**src/rtl/genesys_ldmem_pkg.sv**
```systemverilog
// rtl/genesys_ldmem_pkg.sv - shared FSM state encoding for the ldmem tile loader
package genesys_ldmem_pkg;

    localparam int STATE_W = 3;

    typedef enum logic [STATE_W-1:0] {
        ST_IDLE     = 3'd0,
        ST_WAIT_TAG = 3'd1,
        ST_ISSUE    = 3'd2,
        ST_DRAIN    = 3'd3,
        ST_TAG_DONE = 3'd4
    } ldmem_state_e;

endpackage

```
**src/rtl/ldmem_addr_gen.sv**
```systemverilog
// rtl/ldmem_addr_gen.sv - tile base and per-burst DDR address accumulators
module ldmem_addr_gen
    import genesys_ldmem_pkg::*;
#(
    parameter int ADDR_W = 42
) (
    input  logic              i_clk,
    input  logic              i_rst_n,
    input  logic              i_load,
    input  logic              i_step_req,
    input  logic              i_step_tile,
    input  logic [ADDR_W-1:0] i_base,
    input  logic [ADDR_W-1:0] i_req_stride,
    input  logic [ADDR_W-1:0] i_tile_stride,
    output logic [ADDR_W-1:0] o_req_addr
);

    logic [ADDR_W-1:0] r_tile_base;
    logic [ADDR_W-1:0] r_req_addr;
    logic [ADDR_W-1:0] w_tile_next;

    assign w_tile_next = r_tile_base + i_tile_stride;

    // Stepping a tile rewinds the request pointer to the new tile base.
    always_ff @(posedge i_clk or negedge i_rst_n) begin
        if (!i_rst_n) begin
            r_tile_base <= '0;
            r_req_addr  <= '0;
        end else if (i_load) begin
            r_tile_base <= i_base;
            r_req_addr  <= i_base;
        end else if (i_step_tile) begin
            r_tile_base <= w_tile_next;
            r_req_addr  <= w_tile_next;
        end else if (i_step_req) begin
            r_req_addr  <= r_req_addr + i_req_stride;
        end
    end

    assign o_req_addr = r_req_addr;

endmodule

```
**src/rtl/ldmem_tile_loader.sv**
```systemverilog
// rtl/ldmem_tile_loader.sv - per-tile DDR burst issuer driven by the ldmem tag sync
module ldmem_tile_loader
    import genesys_ldmem_pkg::*;
#(
    parameter int TAG_W           = 1,
    parameter int ADDR_W          = 42,
    parameter int BURST_LEN_W     = 8,
    parameter int NUM_REQ_W       = 16,
    parameter int NUM_TILE_W      = 16,
    parameter int BUF_ADDR_W      = 12,
    parameter int MAX_OUTSTANDING = 4
) (
    input  logic                   i_clk,
    input  logic                   i_rst_n,
    input  logic                   i_start,
    input  logic [ADDR_W-1:0]      i_cfg_base_addr,
    input  logic [ADDR_W-1:0]      i_cfg_req_stride,
    input  logic [ADDR_W-1:0]      i_cfg_tile_stride,
    input  logic [BURST_LEN_W-1:0] i_cfg_burst_len,
    input  logic [NUM_REQ_W-1:0]   i_cfg_num_req,
    input  logic [NUM_TILE_W-1:0]  i_cfg_num_tiles,
    input  logic                   i_ldmem_tag_ready,
    input  logic [TAG_W-1:0]       i_ldmem_tag,
    output logic                   o_ldmem_tag_done,
    output logic                   o_rd_req_valid,
    input  logic                   i_rd_req_ready,
    output logic [ADDR_W-1:0]      o_rd_req_addr,
    output logic [BURST_LEN_W-1:0] o_rd_req_len,
    output logic [TAG_W-1:0]       o_rd_req_tag,
    input  logic                   i_rd_resp_valid,
    input  logic                   i_rd_resp_last,
    output logic                   o_buf_wr_en,
    output logic [TAG_W-1:0]       o_buf_wr_tag,
    output logic [BUF_ADDR_W-1:0]  o_buf_wr_addr,
    output logic                   o_busy,
    output logic                   o_done,
    output logic                   o_err
);

    localparam int OUT_W = $clog2(MAX_OUTSTANDING + 1);
    localparam logic [OUT_W-1:0] MAX_OUT = OUT_W'(MAX_OUTSTANDING);

    ldmem_state_e           r_state;
    ldmem_state_e           w_next;

    logic [ADDR_W-1:0]      r_req_stride;
    logic [ADDR_W-1:0]      r_tile_stride;
    logic [BURST_LEN_W-1:0] r_burst_len;
    logic [NUM_REQ_W-1:0]   r_num_req;
    logic [NUM_TILE_W-1:0]  r_num_tiles;

    logic [NUM_REQ_W-1:0]   r_req_idx;
    logic [NUM_TILE_W-1:0]  r_tile_idx;
    logic [OUT_W-1:0]       r_outstanding;
    logic [BUF_ADDR_W-1:0]  r_buf_addr;
    logic [TAG_W-1:0]       r_cur_tag;
    logic                   r_err;
    logic                   r_done_zero;

    logic                   w_start_ok;
    logic                   w_tag_grab;
    logic                   w_loading;
    logic                   w_req_left;
    logic                   w_accept;
    logic                   w_resp_done;
    logic                   w_stray;
    logic                   w_last_req;
    logic                   w_last_tile;
    logic                   w_tag_done;
    logic [ADDR_W-1:0]      w_req_addr;

    assign w_start_ok  = i_start && (r_state == ST_IDLE);
    assign w_tag_grab  = (r_state == ST_WAIT_TAG) && i_ldmem_tag_ready;
    assign w_loading   = (r_state == ST_ISSUE) || (r_state == ST_DRAIN);
    assign w_req_left  = r_req_idx < r_num_req;
    assign w_accept    = o_rd_req_valid && i_rd_req_ready;
    assign w_resp_done = w_loading && i_rd_resp_valid && i_rd_resp_last && (r_outstanding != '0);
    assign w_stray     = i_rd_resp_valid && (r_outstanding == '0);
    assign w_last_req  = (r_req_idx + NUM_REQ_W'(1)) == r_num_req;
    assign w_last_tile = (r_tile_idx + NUM_TILE_W'(1)) == r_num_tiles;
    assign w_tag_done  = (r_state == ST_TAG_DONE);

    always_ff @(posedge i_clk or negedge i_rst_n) begin
        if (!i_rst_n) begin
            r_state <= ST_IDLE;
        end else begin
            r_state <= w_next;
        end
    end

    always_comb begin
        w_next = r_state;
        case (r_state)
            ST_IDLE:     if (w_start_ok && (i_cfg_num_tiles != '0)) w_next = ST_WAIT_TAG;
            ST_WAIT_TAG: if (i_ldmem_tag_ready) w_next = ST_ISSUE;
            ST_ISSUE:    if (!w_req_left || (w_accept && w_last_req)) w_next = ST_DRAIN;
            ST_DRAIN:    if (r_outstanding == '0) w_next = ST_TAG_DONE;
            ST_TAG_DONE: w_next = w_last_tile ? ST_IDLE : ST_WAIT_TAG;
            default:     w_next = ST_IDLE;
        endcase
    end

    always_ff @(posedge i_clk or negedge i_rst_n) begin
        if (!i_rst_n) begin
            r_req_stride  <= '0;
            r_tile_stride <= '0;
            r_burst_len   <= '0;
            r_num_req     <= '0;
            r_num_tiles   <= '0;
            r_req_idx     <= '0;
            r_tile_idx    <= '0;
            r_outstanding <= '0;
            r_buf_addr    <= '0;
            r_cur_tag     <= '0;
            r_err         <= 1'b0;
            r_done_zero   <= 1'b0;
        end else begin
            if (w_start_ok) begin
                r_req_stride  <= i_cfg_req_stride;
                r_tile_stride <= i_cfg_tile_stride;
                r_burst_len   <= i_cfg_burst_len;
                r_num_req     <= i_cfg_num_req;
                r_num_tiles   <= i_cfg_num_tiles;
                r_tile_idx    <= '0;
            end else if (w_tag_done) begin
                r_tile_idx    <= r_tile_idx + NUM_TILE_W'(1);
            end

            if (w_tag_grab) begin
                r_req_idx  <= '0;
                r_buf_addr <= '0;
                r_cur_tag  <= i_ldmem_tag;
            end else begin
                if (w_accept) r_req_idx <= r_req_idx + NUM_REQ_W'(1);
                if (o_buf_wr_en) r_buf_addr <= r_buf_addr + BUF_ADDR_W'(1);
            end

            // Accept and burst completion in the same cycle cancel out.
            if (w_accept && !w_resp_done) begin
                r_outstanding <= r_outstanding + OUT_W'(1);
            end else if (!w_accept && w_resp_done) begin
                r_outstanding <= r_outstanding - OUT_W'(1);
            end

            r_err       <= (r_err && !w_start_ok) || w_stray;
            r_done_zero <= w_start_ok && (i_cfg_num_tiles == '0);
        end
    end

    ldmem_addr_gen #(
        .ADDR_W (ADDR_W)
    ) u_addr_gen (
        .i_clk         (i_clk),
        .i_rst_n       (i_rst_n),
        .i_load        (w_start_ok),
        .i_step_req    (w_accept),
        .i_step_tile   (w_tag_done),
        .i_base        (i_cfg_base_addr),
        .i_req_stride  (r_req_stride),
        .i_tile_stride (r_tile_stride),
        .o_req_addr    (w_req_addr)
    );

    assign o_rd_req_valid   = (r_state == ST_ISSUE) && w_req_left && (r_outstanding < MAX_OUT);
    assign o_rd_req_addr    = w_req_addr;
    assign o_rd_req_len     = r_burst_len;
    assign o_rd_req_tag     = r_cur_tag;
    assign o_buf_wr_en      = w_loading && i_rd_resp_valid;
    assign o_buf_wr_tag     = r_cur_tag;
    assign o_buf_wr_addr    = r_buf_addr;
    assign o_ldmem_tag_done = w_tag_done;
    assign o_done           = r_done_zero || (w_tag_done && w_last_tile);
    assign o_busy           = (r_state != ST_IDLE);
    assign o_err            = r_err;

endmodule
```
**config.mk**
```make
export PLATFORM = ihp-sg13g2
export DESIGN_NAME = ldmem_tile_loader
export DESIGN_NICKNAME = d
export VERILOG_FILES = /design/src/rtl/genesys_ldmem_pkg.sv /design/src/rtl/ldmem_addr_gen.sv /design/src/rtl/ldmem_tile_loader.sv
export SDC_FILE = /design/constraint.sdc
export NUM_CORES = 1
export LEC_CHECK = 0
export ABC_AREA = 1
export BUFFER_PORTS_ARGS = -buffer_cell sg13g2_buf_4
export CAP_MARGIN = 0
export CORE_UTILIZATION = 53
export CTS_CLUSTER_DIAMETER = 120
export CTS_CLUSTER_SIZE = 5
export DETAILED_ROUTE_END_ITERATION = 8
export MAX_ROUTING_LAYER = Metal4
export PLACE_DENSITY = 0.79
export RECOVER_POWER = 25
export SYNTH_ARGS = -nofsm -noshare
export SYNTH_HDL_FRONTEND = slang
export SYNTH_SLANG_ARGS = --single-unit
```
**constraint.sdc**
```tcl
create_clock -name i_clk -period 2.6 [get_ports i_clk]
set_input_delay 0.39 -clock i_clk [delete_from_list [all_inputs] [get_ports i_clk]]
set_output_delay 0.39 -clock i_clk [all_outputs]
set_load 0.02 [all_outputs]
```
Yosys cells after proc, flatten, opt, wreduce, memory -nomap -nowiden:

Index checks and enable logic that the tools add are counted.

* bits in registers: 261
* bits of input ports: 174
* output and inout bits: 70
* word-level logic and storage cells: 89

* add/subtract/negate cells: 7
* magnitude comparators: 2
* eq/ne operators: 10
* mux-type cells: 19
* reductions and logical operators: 36

Operator list (count)
* 42-bit 2-to-1 mux: 5
* 42-bit adder: 2
* 16-bit 2-to-1 mux: 4
* 16-bit by 1-bit adder with 16-bit output (second input constant): 2
* 16-bit == test: 2
* 12-bit 2-to-1 mux: 2
* 3-bit 2-to-1 mux: 6
* 1-bit logical AND: 16
* 16-bit zero test: 1
* 16-bit less-than comparator: 1
* 16-bit nonzero test: 1
* 3-bit case mux with 5 select lines: 1
* 12-bit by 1-bit adder with 12-bit output (second input constant): 1
* 3-bit nonzero test: 3
* 2-bit nonzero test: 4
* 3-bit by 2-bit == test with 1-bit output (second input constant): 2
* 3-bit zero test: 2
* 2-bit by 1-bit != test with 1-bit output (second input constant): 3
* 1-bit zero test: 4
* 1-bit logical OR: 4
* 4-bit AND reduction: 1
* 3-bit by 1-bit adder with 3-bit output (second input constant): 1
* 3-bit by 1-bit == test with 1-bit output (second input constant): 1
* 3-bit == test (second input constant): 1
* other kinds (4): 4

Longest topological paths before layout:

Gate-level depths: netlist of the first run.

* depth after elaboration: 8
* mapped depth: 35
* gate-level depth less buffers: 35

Cells and area by module:

A second synthesis of the first run with hierarchy kept.

* cells, all modules: 2026
* area total of the unflattened synthesis: 28947.3 sq um

Modules (own cells, without submodules)
* ldmem_tile_loader: instances 1, cells each 755, area an instance 14707.4 sq um, sequential area each 8671.0 sq um
* ldmem_addr_gen: instances 1, cells each 1271, area an instance 14239.9 sq um, sequential area each 4115.1 sq um

Worst setup path after synthesis of the first run:

No wires, ideal clock.

* kind: reg-to-output
* start: register r_tile_idx[0]
* end: output o_done
* data arrival time: 2.271 ns
* required time: 2.210 ns
* setup slack: -0.061 ns
* stages on the path, launching flop included: 30
* cells stage by stage: dfrbpq_1 > buf_4 > inv_8 > nor3_2 > inv_4 > nor2_1 > inv_2 > nor2_2 > inv_2 > nor2_1 > inv_2 > nor2_2 > inv_2 > nor2_1 > inv_2 > nor2_2 > inv_2 > nor2_1 > inv_1 > nor2_2 > inv_1 > nor2_1 > inv_1 > nor2_2 > and2_1 > nand2_1 > xor2_1 > xor2_1 > nand3_1 > o21ai_1

* word-level cells in the longest chain between the ends: 4

Ends and longest elaborated chain
* start, declared: RTL line ldmem_tile_loader.sv:53 `logic [NUM_TILE_W-1:0] r_tile_idx;`
* start signal, assigned: RTL line ldmem_tile_loader.sv:126 `r_tile_idx <= r_tile_idx + NUM_TILE_W'(1);`
* 16-bit by 1-bit adder with 16-bit output: RTL line ldmem_tile_loader.sv:80 `assign w_last_tile = (r_tile_idx + NUM_TILE_W'(1)) == r_num_tiles;`
* 16-bit == test: RTL line ldmem_tile_loader.sv:80
* 1-bit logical AND: RTL line ldmem_tile_loader.sv:172 `assign o_done = r_done_zero || (w_tag_done && w_last_tile);`
* 1-bit logical OR: RTL line ldmem_tile_loader.sv:172
* end, declared: RTL line ldmem_tile_loader.sv:36 `output logic o_done,`

No other way between the ends.

Worst setup path after layout of the first run:

Ends and elaborated chain as after synthesis.

==> metrics.txt, run 1 <==
vias in the first global route 14900; most frequent cell after synthesis nand2_1; Die Width 271 µm; first drt pass iteration count 5; Max Fclk 324 MHz; GR Util Metal2 28.0%; Final Skew 0.00915 ns; Rel. slew slack 87.1%; WL final 64.3 mm; Metal3 usage 17.9%; Pleak 1450 nW; Area contributors post-synth dfrbpq_1 43%, nand2_1 6.7%, mux2_1 6.4%; CTS root buf buf_8; Mapped Area 0.0295 mm²; Die Y 271 µm; r2r worst-path depth 42; family with the most delay on the worst path simple AND/OR/NAND/NOR gates; Final Instance Count excl. Fillers 2493; Synth Register Bits 261; crit path max fanout 2; crit path max-delay cell type dfrbpq_2; Levels on crit path 30; grt total ovfl 0; initial DRC count 976; Arr. time, crit path 2.70 ns; fraction of layout cells with a size suffix above 1 20.9%; Clock Sinks 261; Metal4 GRT Util 0.117%; post-placement cell count 2349; Tap Count 0; Crit Path Class reg2out; num ports 244; Startpoint Class flop; fin worst setup slack -0.490 ns; CP bufs+invs 13; CP endpoint kind output port; initial antenna violation count 0; ys flop type dfrbpq_1; status complete, but fails checks; CTS tree built; Num CTS Buffers 62; MaxCap Viol Count 0; Nets 2664; Die Area 0.0734 mm²; hold_ws 0.225 ns; Metal3 WL 28.0 mm; H-Tree Depth 3; row count 62; worst IR drop on VDD 0.0127 V; HP Class in2reg; hold_sp i_cfg_tile_stride[10]; first-pass GRT wire length 99.4 mm; RSZ-0062 raised after global routing true; CTS clk-pin slew, worst paths 0.02 ns; Worst EP required 2.21 ns; Worst Tran Pin Value 0.323 ns; cts hold-fix bufs 0; hold path cells 3; Avg WL per Cell 25.8 µm; Setup violations, final 3; Syn. warnings 1; # port buffers 243; diode count 0; cell count after synthesis 2047; post-synthesis cell type count 38; HPWL after detailed placement 50.1 mm; Hold Path Sink r_tile_stride[10]; Clk Latency, worst-skew pair 0.33 ns; Clock Path Buffers 3; fin crit period 3.09 ns; cell taking the most area after synthesis dfrbpq_1; DR WL Metal4 1.98 mm; worst flop-to-flop path startpoint r_tile_idx[0]; Synth top area share 43.3%; Vias 14800; vias per cell 5.95; Syn Nets 2221; failing checks negative setup slack; crit-path max cell delay 0.21 ns; area added between synthesis and finish 24.0%; Tot GR Track Use 15.5%; Final GP Congestion 0.694; Metal2 wire length 34.3 mm; Hold Violations, Final 0; Routed Antenna Nets 0; Post-synth top cells 271 x nand2_1, 261 x dfrbpq_1, 249 x inv_1, 243 x nor2_1, 157 x a21oi_1; fin crit share 119%; sequential-to-total area share from yosys stat 43.3%; DRC viols 0; CP dominant cell by count nor2_2; Core Box Area 0.0551 mm²; reg2reg setup slack -0.46 ns; PD cells 635 mW/mm²; Reg-to-Reg End r_tile_idx[15]; syn avg cell area 14.4 µm²; largest net degree at the start of global routing 9; starting density of the core 53.5%; Final Max Slew Viols 0; GR peak layer Metal2; max-fanout violation count 0
## registers in the layout (all words and copies together), names as in the netlist
name                    cells
r_req_idx                  16
u_addr_gen.r_tile_base     42
o_rd_req_len                8
r_num_req                  16
r_outstanding               3
u_addr_gen.o_req_addr      42
o_err                       1
r_req_stride               42
r_done_zero                 1
r_tile_stride              42
r_num_tiles                16
r_tile_idx                 16
o_buf_wr_tag                1
r_state                     3
o_buf_wr_addr              12
## where the power goes
part	switching, mW	internal (mW)
Clock	1.46	3.38
Combinational	5.27	4.19
Sequential	0.981	7.95
## area by class of cell
type / count / area, µm²
timing repair buffer: 452 / 5080
clock buffer: 66 / 2780
inverter: 272 / 1560
multi-input combinational: 1441 / 14300
sequential: 261 / 12800
clock inverter: 1 / 5.44
fill: 2605 / 18500
## cell families after synthesis
kind of cell | share of synthesized area (%)
multiplexers | 6.46
AND/OR/NAND/NOR | 24.9
XOR/XNOR | 5.07
AO/OA/AOI/OAI | 11.7
flip-flops | 43.3
buffers and inverters | 8.46
## per-layer routing
| layer | vias to the layer above | part of all wire, % |
|---|---|---|
| Metal1 | 7707 | - |
| Metal5 | - | 0 |
| Metal3 | 378 | 44 |
| Metal2 | 6751 | 53 |
| Metal4 | 0 | 3.1 |
## what timing repair did
| action | in CTS | in global routing |
|---|---|---|
| setup endpoints to repair | 1 | 31 |
| pin swaps | 11 | 34 |
| resized for setup | 9 | 45 |
| setup buffers | 25 | 53 |
## worst reg2reg max path, delay by kind of cell (launching register included)
kind            cells  stage delay [ns]
flops               1             0.21
xor+xnor            1             0.11
compound gates      1             0.07
simple gates       13             1.01
buf+inv            27             1.56
## how the worst max path moves through the flow
stage / from / to / slack [ns]
finish: r_tile_idx[0] / o_done / -0.49
global placement: r_tile_idx[0] / o_done / -0.04
floorplan: r_tile_idx[0] / o_done / 0.02
CTS: r_tile_idx[0] / o_done / -0.38
global route: r_tile_idx[0] / o_done / -0.70
detailed placement: r_tile_idx[0] / o_done / -0.19
## cell usage in the layout, fill, tap and decap left out, types with 104 or more instances in the layout
| cell type | instances |
|---|---|
| nand2_2 | 106 |
| inv_1 | 245 |
| nand2_1 | 254 |
| a21oi_1 | 154 |
| buf_1 | 199 |
| buf_4 | 244 |
| nor2_1 | 234 |
| o21ai_1 | 140 |
| mux2_1 | 104 |
| dfrbpq_1 | 249 |
## metrics by stage
| stage | cell area [µm²] | TNS, ns | total power [mW] | worst slack, ns | utilization, % |
|---|---|---|---|---|---|
| final | 36600 | -0.983 | 23.2 | -0.490 | 66.4 |
| after global routing | 36600 | -3.65 | 24.6 | -0.701 | 66.4 |
| after CTS | 36100 | -0.714 | 22.8 | -0.382 | 65.4 |
| after detailed placement | 33100 | -0.185 | 17.8 | -0.185 | 60.0 |
| after global placement | 33100 | -0.0396 | 17.5 | -0.0396 | 60.0 |
| after floorplan | 29500 | 0 | 15.6 | 0.0199 | - |
Power figures use the tool's default switching activity.
==> inputs of run 2 (changes only) <==
--- a/config.mk
+++ b/config.mk
@@ -8,6 +8,7 @@
 export ABC_AREA = 1
 export BUFFER_PORTS_ARGS = -buffer_cell sg13g2_buf_4
 export CAP_MARGIN = 0
+export CORE_ASPECT_RATIO = 0.75
 export CORE_UTILIZATION = 53
 export CTS_CLUSTER_DIAMETER = 120
 export CTS_CLUSTER_SIZE = 5
==> metrics.txt, run 2 (synthesis results as in run 1) <==
Fill cells 2557 (-1.8%); status complete, but fails checks; fraction of layout cells with a size suffix above 1 20.5% (-0.35 points); first-pass GRT wire length 101 mm (+2.0%); Rel. slew slack 86.6% (-0.47 points); crit path max-delay cell type dfrbpq_2; Nets 2697 (+1.2%); Arr. time, crit path 3.14 ns (+0.44 ns); area added between synthesis and finish 24.8%; footprint of the multi-input gates 0.0144 mm² (+0.14%); Worst EP required 2.81 ns (+0.60 ns); Num CTS Buffers 62 (unchanged); H-Tree Depth 3 (unchanged); Clock Path Buffers 3 (unchanged); hold_sp i_cfg_num_req[5]; CTS tree built; largest net degree at the start of global routing 9 (unchanged); max-fanout violation count 0 (unchanged); Max Fclk 341 MHz (+5.3%); first drt pass iteration count 5 (unchanged); Crit Path Class reg2reg; Metal2 wire length 34.3 mm (-0.15%); Clock Sinks 261 (unchanged); Final GP Congestion 0.631 (-9.0%); Final Max Slew Viols 0 (unchanged); worst flop-to-flop path startpoint r_tile_idx[2]; Vias 15000 (+1.4%); HPWL after detailed placement 51.4 mm (+2.7%); Hold Violations, Final 0 (unchanged); Startpoint Class flop; initial antenna violation count 0 (unchanged); fin crit period 2.94 ns (-0.154 ns); fin worst setup slack -0.336 ns (+0.154 ns); Metal3 WL 29.5 mm (+5.2%); commonest non-fill, non-tap cell in the layout nand2_1; DR WL Metal4 2.21 mm (+12%); HP Class in2reg; dpl ws -0.142 ns (+0.0435 ns); fin area 0.0368 mm² (+0.68%); Placed Instance Area 0.0331 mm² (about the same); grt total ovfl 0 (unchanged); Setup violations, final 2 (-1); CTS root buf buf_8; vias in the first global route 15300 (+2.4%); Setup crit start r_tile_idx[2]; row count 53 (-15%); crit path max fanout 2 (unchanged); PD cells 639 mW/mm² (+0.56%); vias per cell 5.96 (about the same); CP bufs+invs 22 (+9); Clk Latency, worst-skew pair 0.34 ns (about the same); Tap Count 0 (unchanged); Die Width 307 µm (+13%); RSZ-0062 raised after global routing true; Final TNS setup -0.643 ns (+0.339 ns); Die Area 0.0736 mm² (+0.23%); initial DRC count 867 (-11%); starting density of the core 54.2% (+0.68 points); cts hold-fix bufs 0 (unchanged); CTS clk-pin slew, worst paths 0.02 ns (about the same); most frequent cells in the layout 254 x nand2_1, 250 x dfrbpq_1, 244 x inv_1; Die Y 239 µm (-12%); Avg WL per Cell 26.1 µm (+1.2%); family with the most delay on the worst path buffers and inverters; num ports 244 (unchanged); worst IR drop on VDD 0.0151 V (+18%); crit-path max cell delay 0.19 ns (-0.02 ns); # port buffers 243 (unchanged); MaxCap Viol Count 0 (unchanged); fin crit share 113% (-5.9 points); Routed Antenna Nets 0 (unchanged); DRC viols 0 (unchanged); Core Box Area 0.0544 mm² (-1.3%); failing checks negative setup slack; Tot GR Track Use 15.7% (+0.13 points); WL final 66.0 mm (+2.5%); diode count 0 (unchanged); Final Skew 0.0117 ns (+0.00257 ns); register area 0.0128 mm² (about the same); Pleak 1400 nW (-3.7%); CP endpoint kind flop; Worst Tran Pin Value 0.335 ns (+0.0118 ns)
-- run 2: cell types whose count changed in the layout (fill, tap and decap cells not counted), moves of 2 or more --
cell / before / now
nor3_2: 7 / 9
buf_2: 8 / 6
nor2_2: 25 / 22
nor3_1: 45 / 43
buf_1: 199 / 235
nor2_1: 234 / 237
-- run 2: worst register-to-register path: cells and delay by family, from the launching register on --
family | cells | stage delay, ns
AND/OR/NAND/NOR | 14 | 1.09
XOR/XNOR | 2 | 0.24
buffers and inverters | 22 | 1.16
AO/OA/AOI/OAI | 2 | 0.14
flip-flops | 1 | 0.19
-- run 2: where the power goes --
part / total, mW / switching, mW / internal (mW)
sequential: 8.91 / 0.959 / 7.95
clock: 4.82 / 1.44 / 3.38
combinational: 9.79 / 5.52 / 4.28
-- run 2: per-stage QoR --
stage | util [%] | power (mW) | hold slack [ns] | instances
floorplan | - | 15.6 | 0.268 | 2047
global placement | 60.8 | 17.6 | 0.280 | 2352
detailed placement | 60.8 | 17.9 | 0.282 | 2352
CTS | 66.2 | 22.9 | 0.182 | 2435
global route | 67.7 | 24.8 | 0.183 | 2526
finish | 67.7 | 23.5 | 0.221 | 2526
-- run 2: worst paths after layout --
kind | end | depth (start not counted) | slack [ns]
min | r_num_req[5] | 3 | 0.22
max in group asynchronous | o_buf_wr_addr[8] | 5 | 1.11
min in group asynchronous | r_req_stride[34] | 2 | 0.64
max | r_state[0] | 40 | -0.34
min reg2reg | o_buf_wr_addr[11] | 1 | 0.30
max reg2reg | r_state[0] | 40 | -0.34
-- run 2: area by class of cell --
cell class | instances | share of cell area (%)
flip-flops and latches | 261 | 34.8
inverters | 272 | 4.25
clock buffers | 66 | 7.54
clock inverters | 1 | 0.0148
repair buffers | 485 | 14.4
multi-input cells | 1441 | 39.0
-- run 2: what timing repair did --
action / in CTS / in global routing
pin swaps: 10 / 49
setup endpoints to repair: 4 / 27
resized for setup: 13 / 40
setup buffers: 16 / 91
-- run 2: per-layer routing --
layer   global-route usage (%)  up-vias  part of all wire [%]
Metal4                   0.103        0                   3.4
Metal3                    18.8      373                    45
Metal1                       -     7746                     -
Metal2                    27.2     6926                    52
Metal5                       -        -                     0
==> inputs of run 3 (changes only) <==
--- a/config.mk
+++ b/config.mk
@@ -14,7 +14,7 @@
 export CTS_CLUSTER_SIZE = 5
 export DETAILED_ROUTE_END_ITERATION = 8
 export MAX_ROUTING_LAYER = Metal4
-export PLACE_DENSITY = 0.79
+export PLACE_DENSITY = 0.8
 export RECOVER_POWER = 25
 export SYNTH_ARGS = -nofsm -noshare
 export SYNTH_HDL_FRONTEND = slang
==> constraint.sdc (replaced) <==
create_clock -name i_clk -period 2.35 [get_ports i_clk]
set_input_delay 0.3525 -clock i_clk [delete_from_list [all_inputs] [get_ports i_clk]]
set_output_delay 0.3525 -clock i_clk [all_outputs]
set_load 0.02 [all_outputs]
==> metrics.txt, run 3 (synthesis results as in run 1) <==
status complete, but fails checks; failing checks negative setup slack; diode count 0 (unchanged); WL final 67.8 mm (+2.8%); Nets 2779 (+3.0%); first-pass GRT wire length 103 mm (+1.8%); Core Box Area 0.0544 mm² (unchanged); Max Fclk 347 MHz; reg2reg setup slack -0.10 ns (+0.24 ns); Routed Antenna Nets 0 (unchanged); hold path cells 3 (unchanged); HPWL after detailed placement 51.4 mm (about the same); cts hold-fix bufs 0 (unchanged); NetSw 9.13 mW (+15%); Vias 15600 (+3.4%); grt total ovfl 0 (unchanged); Fill cells 2499 (-2.3%); crit path max-delay cell type dfrbpq_2; Hold Path Sink r_num_req[6]; Power, Total 26.9 mW (+14%); commonest non-fill, non-tap cell in the layout buf_1; initial antenna violation count 0 (unchanged); Die Area 0.0736 mm² (unchanged); Final TNS setup -1.10 ns (-0.458 ns); Avg WL per Cell 26.0 µm (-0.39%); hold_ws 0.182 ns (-0.0396 ns); Clock power frac 19.9% (-0.6 points); fin crit share 123%; largest net degree at the start of global routing 9 (unchanged); row count 53 (unchanged); dpl ws -0.175 ns (-0.0331 ns); hold_sp i_cfg_num_req[6]; Num CTS Buffers 62 (unchanged); Rel. slew slack 85.9% (-0.76 points); CTS root buf buf_8; PD cells 714 mW/mm² (+12%); Pleak 1360 nW (-3.0%); CP dominant cell by count nor2_2; Crit Path Class reg2out; Die Width 307 µm (unchanged); initial DRC count 898 (+3.6%); HP Class in2reg; Clk Latency, worst-skew pair 0.34 ns (about the same); CTS clk-pin slew, worst paths 0.02 ns (about the same); footprint of the multi-input gates 0.0145 mm² (+0.99%); Startpoint Class flop; internal power 17.8 mW (+14%); CTS tree built; # port buffers 243 (unchanged); MaxCap Viol Count 0 (unchanged); vias per cell 5.97 (+0.19%); DRC viols 0 (unchanged); combinational group share of total power 43.6% (+2.0 points); fraction of layout cells with a size suffix above 1 21.7% (+1.2 points); register area 0.0128 mm² (about the same); Setup violations, final 16 (+14); fin worst setup slack -0.533 ns (-0.197 ns); area added between synthesis and finish 27.9%; most frequent cells in the layout 303 x buf_1, 248 x dfrbpq_1, 246 x buf_4; num ports 244 (unchanged); Hold Violations, Final 0 (unchanged); worst flop-to-flop path startpoint r_req_stride[2]; Arr. time, crit path 2.53 ns (-0.61 ns); RSZ-0062 raised after global routing true; Final Max Slew Viols 0 (unchanged); crit-path max cell delay 0.21 ns (+0.02 ns); first drt pass iteration count 4 (-1); starting density of the core 54.2% (unchanged); Die Y 239 µm (unchanged); worst IR drop on VDD 0.0115 V (-24%); Tap Count 0 (unchanged); crit path max fanout 2 (unchanged); Reg-to-Reg End u_addr_gen.o_req_addr[38]; max-fanout violation count 0 (unchanged); CP endpoint kind output port; Worst Tran Pin Value 0.354 ns (+0.0191 ns); Clock Path Buffers 3 (unchanged); Tot GR Track Use 16.0% (+0.31 points); H-Tree Depth 3 (unchanged); switching share of total power 33.9% (+0.27 points); vias in the first global route 15500 (+1.6%); fin crit period 2.88 ns; Clock Sinks 261 (unchanged); Flop pwr share 36.6% (-1.3 points); Final Skew 0.0116 ns (-0.000133 ns); Worst EP required 2.00 ns (-0.81 ns); Final GP Congestion 0.648 (+2.7%); r2r worst-path depth 28 (-30%)
run 3: cell types whose count changed in the layout (fill, tap and decap cells not counted), moves of 5 or more:
| cell | before | now |
|---|---|---|
| nor3_1 | 43 | 38 |
| buf_8 | 11 | 18 |
| nand2_1 | 254 | 244 |
| nor3_2 | 9 | 14 |
| a21oi_1 | 153 | 143 |
| buf_1 | 235 | 303 |
| a21oi_2 | 7 | 17 |
| nand2_2 | 106 | 116 |
run 3: critical path: cells and delay by family (launching register included):
kind	cells	cell delay (ns)
simple gates	14	1.06
buf+inv	12	0.54
xor+xnor	2	0.26
flops	1	0.21
compound gates	1	0.13
run 3: layout make-up:
| type | count | area share, % |
|---|---|---|
| repair buffers | 567 | 16.0 |
| inverters | 272 | 4.16 |
| flip-flops and latches | 261 | 34.0 |
| clock buffers | 66 | 7.36 |
| clock inverters | 1 | 0.0144 |
| multi-input cells | 1441 | 38.5 |
run 3: through the flow:
stage,std cells,util [%],cell area [µm²]
floorplan,2047,-,29500
global placement,2405,61.7,33600
detailed placement,2405,61.7,33600
CTS,2543,67.8,36900
global route,2608,69.3,37700
finish,2608,69.3,37700
run 3: layer usage:
layer	vias up	global-route usage, %	wire [µm]
Metal1	7923	-	-
Metal2	7146	27.9	34900
Metal3	494	19.0	30000
Metal4	0	0.327	2970
Metal5	-	-	0
run 3: worst max path at each step:
stage / endpoint / start / cells after the start / slack, ns
2_1_floorplan: o_done / r_tile_idx[0] / 29 / -0.09
3_3_place_gp: o_done / r_tile_idx[0] / 29 / -0.12
3_5_place_dp: o_done / r_tile_idx[0] / 29 / -0.17
4_1_cts: o_done / r_tile_idx[0] / 29 / -0.57
5_1_grt: o_done / r_tile_idx[0] / 29 / -0.79
6_report: o_done / r_tile_idx[0] / 29 / -0.53
run 3: power groups by stage:
stage          Combinational, mW  Clock (mW)  Sequential [mW]
6_report                    11.7        5.35             9.85
4_1_cts                     10.7        5.35             9.84
3_5_place_dp                10.2           0             9.85
3_3_place_gp                9.87           0             9.80
5_1_grt                     12.9        5.55             10.0
2_1_floorplan               7.49           0             9.73
run 3: timing repair:
| action | CTS | global route |
|---|---|---|
| hold endpoints to repair | 0 | 0 |
| setup endpoints to repair | 25 | 79 |
| pin swaps | 18 | 54 |
| gates resized for setup | 19 | 81 |
| setup buffers | 71 | 98 |
